$ cat config.mk
export PLATFORM = asap7
export DESIGN_NAME = multi_clock_nco
export DESIGN_NICKNAME = d
export VERILOG_FILES = /design/src/rtl/multi_clock_nco.sv
export SDC_FILE = /design/constraint.sdc
export NUM_CORES = 1
export LEC_CHECK = 0
export ABC_AREA = 1
export BUFFER_PORTS_ARGS = -buffer_cell BUFx4_ASAP7_75t_R
export CORE_MARGIN = 1
export CORE_UTILIZATION = 42
export CORNER = TC
export DETAILED_ROUTE_END_ITERATION = 6
export HOLD_SLACK_MARGIN = 6.0
export PLACE_DENSITY_LB_ADDON = 0.2
export SKIP_LAST_GASP = 1
export SYNTH_ARGS = -nofsm -noshare
export SYNTH_HDL_FRONTEND = slang
export SYNTH_SLANG_ARGS = --single-unit
$ cat constraint.sdc
# times in ps, capacitances in fF
create_clock -name clock_in -period 840 [get_ports clock_in]
set_input_delay 168 -clock clock_in [delete_from_list [all_inputs] [get_ports clock_in]]
set_output_delay 168 -clock clock_in [all_outputs]
set_load 0.5 [all_outputs]
$ cat src/rtl/multi_clock_nco.sv
// multi_clock_nco
// ---------------
// Bank of independent numerically controlled oscillators sharing one input
// clock. Each channel adds its increment to a phase accumulator every cycle;
// the registered accumulator MSB is the generated clock and the registered
// carry is a one-cycle enable strobe per wrap. A small lock FSM reports when
// the configuration has been left untouched long enough for the outputs to be
// considered stable.
//
// Ports
//   clock_in    : single clock, all logic on its rising edge
//   reset_n     : asynchronous active-low reset
//   incr_load   : one-cycle request to load incr_value into channel incr_chan
//   incr_chan   : target channel; values >= CHANNELS are ignored
//   incr_value  : new phase increment
//   phase_sync  : one-cycle request to zero every accumulator
//   clock_out   : generated clock per channel (registered accumulator MSB)
//   clock_en    : one-cycle strobe per channel on each accumulator wrap
//   locked      : configuration stable for LOCK_CYCLES cycles

module multi_clock_nco #(
    parameter int CHANNELS    = 2,
    parameter int ACC_WIDTH   = 24,
    parameter int LOCK_CYCLES = 16,
    parameter logic [CHANNELS*ACC_WIDTH-1:0] INC_INIT = '0,
    localparam int CHAN_W = (CHANNELS > 1) ? $clog2(CHANNELS) : 1
) (
    input  logic                 clock_in,
    input  logic                 reset_n,
    input  logic                 incr_load,
    input  logic [CHAN_W-1:0]    incr_chan,
    input  logic [ACC_WIDTH-1:0] incr_value,
    input  logic                 phase_sync,
    output logic [CHANNELS-1:0]  clock_out,
    output logic [CHANNELS-1:0]  clock_en,
    output logic                 locked
);

    localparam int CNT_W = $clog2(LOCK_CYCLES + 1);

    typedef enum logic [1:0] {
        ST_RESET,
        ST_SETTLE,
        ST_LOCKED
    } lock_state_t;

    logic [ACC_WIDTH-1:0] acc [CHANNELS];
    logic [ACC_WIDTH-1:0] inc [CHANNELS];
    logic [ACC_WIDTH:0]   sum [CHANNELS];

    lock_state_t      state;
    logic [CNT_W-1:0] settle_cnt;
    logic             load_valid;
    logic             restart;

    // The extra leading zero lets CHANNELS itself be represented, so an
    // out-of-range channel number compares correctly for any CHANNELS.
    assign load_valid = incr_load &&
                        ({1'b0, incr_chan} < (CHAN_W + 1)'(CHANNELS));
    assign restart    = load_valid || phase_sync;

    // Per-channel sum with one extra bit; that top bit is the wrap carry.
    always_comb begin
        for (int i = 0; i < CHANNELS; i++) begin
            sum[i] = {1'b0, acc[i]} + {1'b0, inc[i]};
        end
    end

    // Accumulators, increments and the registered clock/strobe outputs.
    // A load updates inc at this edge, so the accumulation at this same edge
    // still uses the old increment. Matching incr_chan against each in-range
    // index means an out-of-range channel simply selects nothing.
    always_ff @(posedge clock_in or negedge reset_n) begin
        if (!reset_n) begin
            for (int i = 0; i < CHANNELS; i++) begin
                acc[i] <= '0;
                inc[i] <= INC_INIT[i*ACC_WIDTH +: ACC_WIDTH];
            end
            clock_out <= '0;
            clock_en  <= '0;
        end else begin
            for (int i = 0; i < CHANNELS; i++) begin
                if (incr_load && (incr_chan == CHAN_W'(i))) begin
                    inc[i] <= incr_value;
                end
                if (phase_sync) begin
                    acc[i]       <= '0;
                    clock_out[i] <= 1'b0;
                    clock_en[i]  <= 1'b0;
                end else begin
                    acc[i]       <= sum[i][ACC_WIDTH-1:0];
                    clock_out[i] <= sum[i][ACC_WIDTH-1];
                    clock_en[i]  <= sum[i][ACC_WIDTH];
                end
            end
        end
    end

    // Lock FSM. The counter value reaching LOCK_CYCLES-1 while in SETTLE means
    // this is the LOCK_CYCLES-th consecutive settle cycle, so locked rises at
    // LOCK_CYCLES+1 edges after reset release. The counter saturates at
    // LOCK_CYCLES and is held there while locked.
    always_ff @(posedge clock_in or negedge reset_n) begin
        if (!reset_n) begin
            state      <= ST_RESET;
            settle_cnt <= '0;
            locked     <= 1'b0;
        end else begin
            case (state)
                ST_RESET: begin
                    state      <= ST_SETTLE;
                    settle_cnt <= '0;
                    locked     <= 1'b0;
                end
                ST_SETTLE: begin
                    if (restart) begin
                        settle_cnt <= '0;
                    end else if (settle_cnt >= CNT_W'(LOCK_CYCLES - 1)) begin
                        state      <= ST_LOCKED;
                        settle_cnt <= CNT_W'(LOCK_CYCLES);
                        locked     <= 1'b1;
                    end else begin
                        settle_cnt <= settle_cnt + 1'b1;
                    end
                end
                ST_LOCKED: begin
                    if (restart) begin
                        state      <= ST_SETTLE;
                        settle_cnt <= '0;
                        locked     <= 1'b0;
                    end
                end
                default: begin
                    state      <= ST_RESET;
                    settle_cnt <= '0;
                    locked     <= 1'b0;
                end
            endcase
        end
    end

endmodule
==> flow_summary.toml, run 1 <==
[status]
status = "completed"

[sta]
worstMarginPinSlew_ps = 260
setup_viol = 0
slew_violations = 0
hold_viol_final = 0
clock.fmax_ghz = 2.82
rsz0062_at_grt = "false"
min_period_over_period = 0.422
clock_skew_ps = 5.72
relSlewSlack = 0.187
holdWs_ps = 68.2
tns_ps = 0
final.min_clock_period_ps = 354

[setup_path]
critPathLaunchType = "register"
end_kind = "output pin"
path_cells = "INVx1 -> BUFx4"
path_buf_inv = 2
required_ps = 672
path_class = "register to output pin"
critPathMaxFanout = 3
cp_slowest_cell = "DFFASRHQNx1"
cp_slowest_stage_delay_ps = 77
arrival_ps = 186
cpLargestDelayFamily = "flip-flops"

[final_layout]
drive_gt1_frac = 0.255
fin_cells = 1125
final_cell_mix = "128 x NAND2x1, 115 x NOR2x1, 105 x DFFASRHQNx1, 105 x TIEHIx1, 75 x AOI21x1"
mostFrequentLayoutCell = "NAND2x1"
design_area_um2 = 128
n_antenna_cell = 0
fin_nets = 1029
syn2layout_area_growth_pct = 11.2

[routing]
num_vias = 7406
route.m3.wl_mm = 1.01
postRouteAntennaNets = 0
viasPerCell = 6.58
drt_wl_total_mm = 2.12
drt_iter0_drc = 162
drt_drc_violations_left = 0
wl_per_cell_um = 1.88
route.m4.wl_um = 109
drt-pass1-iter-count = 4
wl_m2_um = 981

[floorplan]
die_w_um = 18.6
core_area_um2 = 272
rows = 61
die-area_um2 = 345
die_h_um = 18.6
ios = 34
start_util = 0.424

[clocking]
clock-sinks = 105
tritoncts = "done"
hold_buffers = 0
cts.repair.resized = 0
path_clk_slew_ps = 35
cts-root-buf = "BUFx4"
htreeDepth = 3
clk_latency_ps = 70
cts_made_buffers = 9
cts_buffer_depth = 2
postCtsSetupBuffers = 0

[yosys]
synth_seq_cells = 105
synth_cells = 864
syn_area_per_cell_um2 = 0.134
synth_area_um2 = 115
seq_area_frac_synth = 0.345
ys_types = 33
synth_warnings = 1

[grt]
gr-usage-all-layers = 0.0773
grt_util_m4 = 0.0159
grt_pass1_vias = 6774
top_usage_layer = "M2"
grt.overflow.total = 0
grt_max_degree = 69
grtUsagem2 = 0.202
use_m3 = 0.149
grt_first_pass_wirelength_mm = 3.42

[power]
ir_drop_mv = 2.43
p_leak_nw = 82.4
power_uw = 861
powerDensity_nw_per_um2 = 6710

[place]
place_congestion = 0.580
place_area_um2 = 126
port_buffers = 33
post-place-cells = 1109
dp_hpwl_mm = 1.66

[job]
cap_violations = 0

[worst_hold_path]
hold_path.class = "register to register"
-- layout make-up --
class,count,area (um^2)
Tap cell,122,3.56
Tie cell,105,4.59
Clock buffer,10,1.12
Fill cell,1446,144
Sequential cell,105,39.8
Multi-Input combinational cell,661,70.7
Clock inverter,6,1.27
Timing Repair Buffer,36,3.63
Inverter,80,3.66
-- cells by family after synthesis --
family / share of synthesized area
buffers and inverters: 0.0424
AO/OA/AOI/OAI: 0.215
flip-flops: 0.345
adder cells (fa/ha/maj): 0.00581
AND/OR/NAND/NOR: 0.321
XOR/XNOR: 0.0698
other: 0.000379
-- Yosys cell counts --
cell / number / area (um^2)
XNOR2x1: 3 / 0.525
AND3x1: 21 / 1.84
OR2x2: 13 / 1.14
DFFASRHQNx1: 105 / 39.8
FAx1: 2 / 0.408
XNOR2x2: 11 / 1.76
NOR2x1: 115 / 10.1
AO21x1: 43 / 3.76
AO22x1: 1 / 0.131
OA21x2: 42 / 4.29
AOI21x1: 75 / 8.75
OA211x2: 3 / 0.350
BUFx3: 1 / 0.0875
TIEHIx1: 1 / 0.0437
NAND2x1: 128 / 11.2
OAI21x1: 65 / 7.58
INVx3: 1 / 0.0729
AND3x4: 6 / 1.22
INVx1: 75 / 3.28
OR4x1: 2 / 0.204
INVx4: 2 / 0.175
AND4x1: 2 / 0.204
INVx2: 2 / 0.117
AND3x2: 1 / 0.102
AND2x2: 33 / 2.89
OR3x1: 6 / 0.525
XOR2x2: 36 / 5.77
AND2x4: 6 / 0.875
NAND3x2: 2 / 0.583
NOR2x2: 23 / 3.35
NAND2x2: 20 / 2.92
BUFx2: 16 / 1.17
MAJx2: 2 / 0.262
-- worst paths after layout --
kind / to / cells after the start / start / slack (ps)
hold / removal: acc[24] / 2 / acc[24] / 68
setup reg to reg: acc[18] / 10 / inc[0] / 493
max in group asynchronous: acc[42] / 2 / reset_n / 596
hold reg to reg: acc[24] / 2 / acc[24] / 68
min in group asynchronous: acc[4] / 1 / reset_n / 100
setup / recovery: clock_out[0] / 2 / clock_out[0] / 486
-- metrics by stage --
step | setup slack [ps] | utilization
after global routing | 476 | 0.472
after CTS | 482 | 0.472
after global placement | 432 | 0.463
after detailed placement | 428 | 0.463
final | 486 | 0.472
after floorplan | 491 | -
-- registers in the layout, summed over array words and instances (netlist names) --
name / cells
acc: 47
clock_en: 2
clock_out: 1
inc: 48
locked: 1
settle_cnt: 5
state: 1
-- routing by layer --
| metal | up-vias | share of wire |
|---|---|---|
| M1 | 2928 | - |
| M7 | - | 0 |
| M3 | 201 | 0.48 |
| M5 | 0 | 0.0090 |
| M6 | 0 | 0 |
| M4 | 20 | 0.051 |
| M2 | 4257 | 0.46 |
-- where the power goes --
part           switching, mW  total [mW]  internal (mW)
Sequential            0.0490       0.224          0.175
Clock                 0.0580      0.0877         0.0297
Combinational          0.325       0.550          0.225
-- worst register-to-register path, delay by kind of cell (launching register included) --
kind / cells / stage delay (ps)
adders and majority gates: 1 / 41
buffers and inverters: 2 / 35
and+or+nand+nor: 3 / 79
DFF: 1 / 76
AOI/OAI and AO/OA: 4 / 99
(Power assumes the default switching activity.)
==> run 2, diff against run 1 <==
==> constraint.sdc (replaced) <==
# times in ps, capacitances in fF
create_clock -name clock_in -period 350 [get_ports clock_in]
set_input_delay 70 -clock clock_in [delete_from_list [all_inputs] [get_ports clock_in]]
set_output_delay 70 -clock clock_in [all_outputs]
set_load 0.5 [all_outputs]
==> flow_summary.toml, run 2 (same netlist as run 1, synthesis figures left out) <==
[sta]
rsz0062_at_grt = "false"
clock.fmax_ghz = 3.02
setup_viol = 0
tns_ps = 0
clock_skew_ps = 6.12
relSlewSlack = 0.624
final.min_clock_period_ps = 331
worstMarginPinSlew_ps = 120
slew_violations = 0
min_period_over_period = 0.945
hold_viol_final = 0

[power]
p_leak_nw = 83.6
ir_drop_mv = 5.98
powerDensity_nw_per_um2 = 16000

[routing]
drt_drc_violations_left = 0
drt-pass1-iter-count = 4
viasPerCell = 6.58
drt_wl_total_mm = 2.10
wl_m2_um = 936
postRouteAntennaNets = 0
route.m3.wl_mm = 1.03
drt_iter0_drc = 139
wl_per_cell_um = 1.86
num_vias = 7437
route.m4.wl_um = 122

[setup_path]
path_cells = "NOR2x1 -> INVx1 -> FAx1 -> NAND3x2 -> INVx1 -> OAI21x1 -> OAI21x1 -> AOI21x1 -> OAI21x1 -> NOR2x2"
critPathLaunchType = "register"
required_ps = 401
r2r-start = "inc[0]"
cp_slowest_stage_delay_ps = 75
critPathLaunch = "inc[0]"
end_kind = "register"
arrival_ps = 382
path_buf_inv = 2
cp_slowest_cell = "DFFASRHQNx1"
path_class = "register to register"
critPathMaxFanout = 4
cpLargestDelayFamily = "compound AO/OA/AOI/OAI gates"
crit_top_cell = "OAI21x1"

[final_layout]
final_cell_mix = "128 x NAND2x1, 115 x NOR2x1, 105 x DFFASRHQNx1, 105 x TIEHIx1, 75 x AOI21x1"
largest_reg_flops = 48
n_antenna_cell = 0
drive_gt1_frac = 0.259
fin_cells = 1130
top_register = "inc"
fin_nets = 1034
mostFrequentLayoutCell = "NAND2x1"
fill_cells = 1490
reg.largest.list = "inc: 48 flops, acc: 47 flops, settle_cnt: 5 flops"
syn2layout_area_growth_pct = 11.3

[grt]
grt.overflow.total = 0
gr-usage-all-layers = 0.0779
grt_pass1_vias = 6827
use_m3 = 0.155
grt_first_pass_wirelength_mm = 3.46
grtUsagem2 = 0.196
grt_max_degree = 49
top_usage_layer = "M2"
grt_util_m4 = 0.0201

[clocking]
htreeDepth = 3
path_clk_slew_ps = 31
cts.repair.resized = 0
cts-root-buf = "BUFx4"
cts_made_buffers = 9
clock-sinks = 105
cts_buffer_depth = 2
clk_latency_ps = 70
tritoncts = "done"
hold_buffers = 0
postCtsSetupBuffers = 0

[status]
status = "completed"

[worst_hold_path]
hold_path.class = "primary input to async pin"

[floorplan]
core_area_um2 = 272
start_util = 0.424
die-area_um2 = 345
rows = 61
ios = 34
die_h_um = 18.6
die_w_um = 18.6

[place]
dp_hpwl_mm = 1.70
port_buffers = 33
place_congestion = 0.556
post-place-cells = 1114

[job]
cap_violations = 0
-- run 2: final cells by class --
type / count / area (um^2) / share of cell area
multi-input combinational: 661 / 70.7 / 0.550
sequential: 105 / 39.8 / 0.310
tie: 105 / 4.59 / 0.0357
timing repair buffer: 41 / 4.42 / 0.0344
inverter: 80 / 3.66 / 0.0285
tap: 122 / 3.56 / 0.0277
clock buffer: 13 / 1.55 / 0.0120
clock inverter: 3 / 0.262 / 0.00204
-- run 2: per-stage QoR --
step	hold WS [ps]	power, mW	setup WS [ps]	utilization	instance area (um^2)
2_1_floorplan	48.8	1.73	42.1	-	120
3_3_place_gp	70.2	1.86	29.2	0.466	127
3_5_place_dp	70.9	1.87	24.0	0.466	127
4_1_cts	18.6	2.08	18.8	0.472	129
5_1_grt	16.6	2.15	3.59	0.472	129
6_report	18.6	2.06	19.3	0.472	129
-- run 2: per-layer routing --
| layer | part of all wire | vias up |
|---|---|---|
| M7 | 0 | - |
| M6 | 0 | 0 |
| M5 | 0.0076 | 0 |
| M4 | 0.058 | 16 |
| M3 | 0.49 | 230 |
| M2 | 0.45 | 4253 |
| M1 | - | 2938 |
-- run 2: worst paths after layout --
check | to | cells after the start | slack [ps]
worst max-delay path | acc[22] | 10 | 19
worst min-delay path | acc[3] | 1 | 19
worst max register to register | acc[22] | 10 | 19
worst min register to register | acc[24] | 2 | 69
max in group asynchronous | acc[40] | 2 | 239
min in group clock_in | inc[4] | 2 | 25
-- run 2: report_power, final --
| group | internal [mW] | switching [mW] | total [mW] |
|---|---|---|---|
| clock network | 0.0846 | 0.123 | 0.207 |
| logic | 0.539 | 0.774 | 1.31 |
| registers | 0.420 | 0.121 | 0.541 |
==> run 3, diff against run 2 <==
--- a/config.mk
+++ b/config.mk
@@ -8,7 +8,7 @@
 export ABC_AREA = 1
 export BUFFER_PORTS_ARGS = -buffer_cell BUFx4_ASAP7_75t_R
 export CORE_MARGIN = 1
-export CORE_UTILIZATION = 42
+export CORE_UTILIZATION = 60
 export CORNER = TC
 export DETAILED_ROUTE_END_ITERATION = 6
 export HOLD_SLACK_MARGIN = 6.0
==> flow_summary.toml, run 3 (same netlist as run 1, synthesis figures left out) <==
[floorplan]
ios = 34
die-area_um2 = 252
die_h_um = 15.9
die_w_um = 15.9
rows = 51
core_area_um2 = 190
start_util = 0.606

[routing]
num_vias = 7459
drt-pass1-iter-count = 4
postRouteAntennaNets = 0
drt_wl_total_mm = 1.99
viasPerCell = 6.71
wl_per_cell_um = 1.79
drt_drc_violations_left = 0
drt_iter0_drc = 133

[worst_hold_path]
hold_path.class = "primary input to async pin"

[final_layout]
fin_cells = 1111
final_cell_mix = "128 x NAND2x1, 115 x NOR2x1, 105 x DFFASRHQNx1, 105 x TIEHIx1, 75 x AOI21x1"
syn2layout_area_growth_pct = 10.6
fill_cells = 1066
top_register = "inc"
fin_nets = 1035
largest_reg_flops = 48
drive_gt1_frac = 0.260
mostFrequentLayoutCell = "NAND2x1"
fin_util = 0.671
design_area_um2 = 128
reg.largest.list = "inc: 48 flops, acc: 47 flops, settle_cnt: 5 flops"
n_antenna_cell = 0

[setup_path]
critPathLaunchType = "register"
path_class = "register to register"
critPathMaxFanout = 3
required_ps = 399
end_kind = "register"
arrival_ps = 380

[sta]
min_period_over_period = 0.945
tns_ps = 0
worstMarginPinSlew_ps = 123
relSlewSlack = 0.615
clock_skew_ps = 6.28
setup_viol = 0
slew_violations = 0
hold_viol_final = 0
final.min_clock_period_ps = 331
rsz0062_at_grt = "false"
clock.fmax_ghz = 3.02

[clocking]
hold_buffers = 0
cts-root-buf = "BUFx4"
clock-sinks = 105
htreeDepth = 3
cts.repair.resized = 0
postCtsSetupBuffers = 0
path_clk_slew_ps = 31
cts_buffer_depth = 2
tritoncts = "done"
cts_made_buffers = 9
clk_latency_ps = 69

[status]
status = "completed"

[grt]
grt_first_pass_wirelength_mm = 3.28
grt_pass1_vias = 6939
grt.overflow.total = 0
gr-usage-all-layers = 0.102
grt_max_degree = 57

[power]
ir_drop_mv = 4.71
power_mw = 2.04
powerDensity_nw_per_um2 = 15900
p_leak_nw = 83.0

[place]
post-place-cells = 1094
port_buffers = 33
place_area_um2 = 126
place_congestion = 0.569
dp_hpwl_mm = 1.63

[job]
cap_violations = 0
-- run 3: cell types whose count changed in the layout (fill, tap and decap cells not counted), sizes merged --
cell | before | now
INV | 83 | 84
-- run 3: worst paths after layout --
kind	startpoint	end	slack [ps]	cells after the start
max	inc[24]	acc[40]	19	10
min	reset_n	acc[3]	24	2
max reg2reg	inc[24]	acc[40]	19	10
min reg2reg	acc[24]	acc[24]	70	2
max in group asynchronous	reset_n	settle_cnt[3]	222	3
min in group clock_in	incr_value[8]	inc[8]	25	2
-- run 3: final cells by class --
type / count / area, um^2 / area share
clock buffers: 12 / 1.14 / 0.00891
clock inverters: 4 / 0.350 / 0.00274
inverters: 80 / 3.66 / 0.0287
multi-input cells: 661 / 70.7 / 0.554
flip-flops and latches: 105 / 39.8 / 0.312
well taps: 102 / 2.97 / 0.0233
tie cells: 105 / 4.59 / 0.0360
repair buffers: 42 / 4.43 / 0.0347
-- run 3: worst max-delay path, cell delays in order (launching register included) --
cell,delay (ps)
DFFASRHQNx1,75
NOR2x1,24
INVx1,21
FAx1,41
NAND3x2,39
NAND2x2,19
NAND2x2,17
AND2x4,23
OAI21x1,15
AND2x2,26
NOR2x2,10
-- run 3: routing by layer --
layer	track usage	routed length [um]	vias to the layer above
M7	0	0	-
M1	-	-	2941
M5	0.0196	25	0
M6	0	0	0
M2	0.251	782	4156
M3	0.207	1000	338
M4	0.0190	179	24
-- run 3: power by group --
group / internal (mW) / leakage (nW) / switching (mW) / total (mW)
combinational: 0.539 / 63.5 / 0.774 / 1.31
sequential: 0.420 / 17.9 / 0.122 / 0.542
clock: 0.0608 / 1.69 / 0.120 / 0.180
-- run 3: per-stage QoR --
step / hold slack (ps) / setup slack (ps)
final: 23.9 / 19.2
after global routing: 21.1 / 5.41
after CTS: 7.55 / 19.9
after detailed placement: 71.8 / 24.3
after global placement: 70.2 / 30.4
after floorplan: 48.8 / 42.1
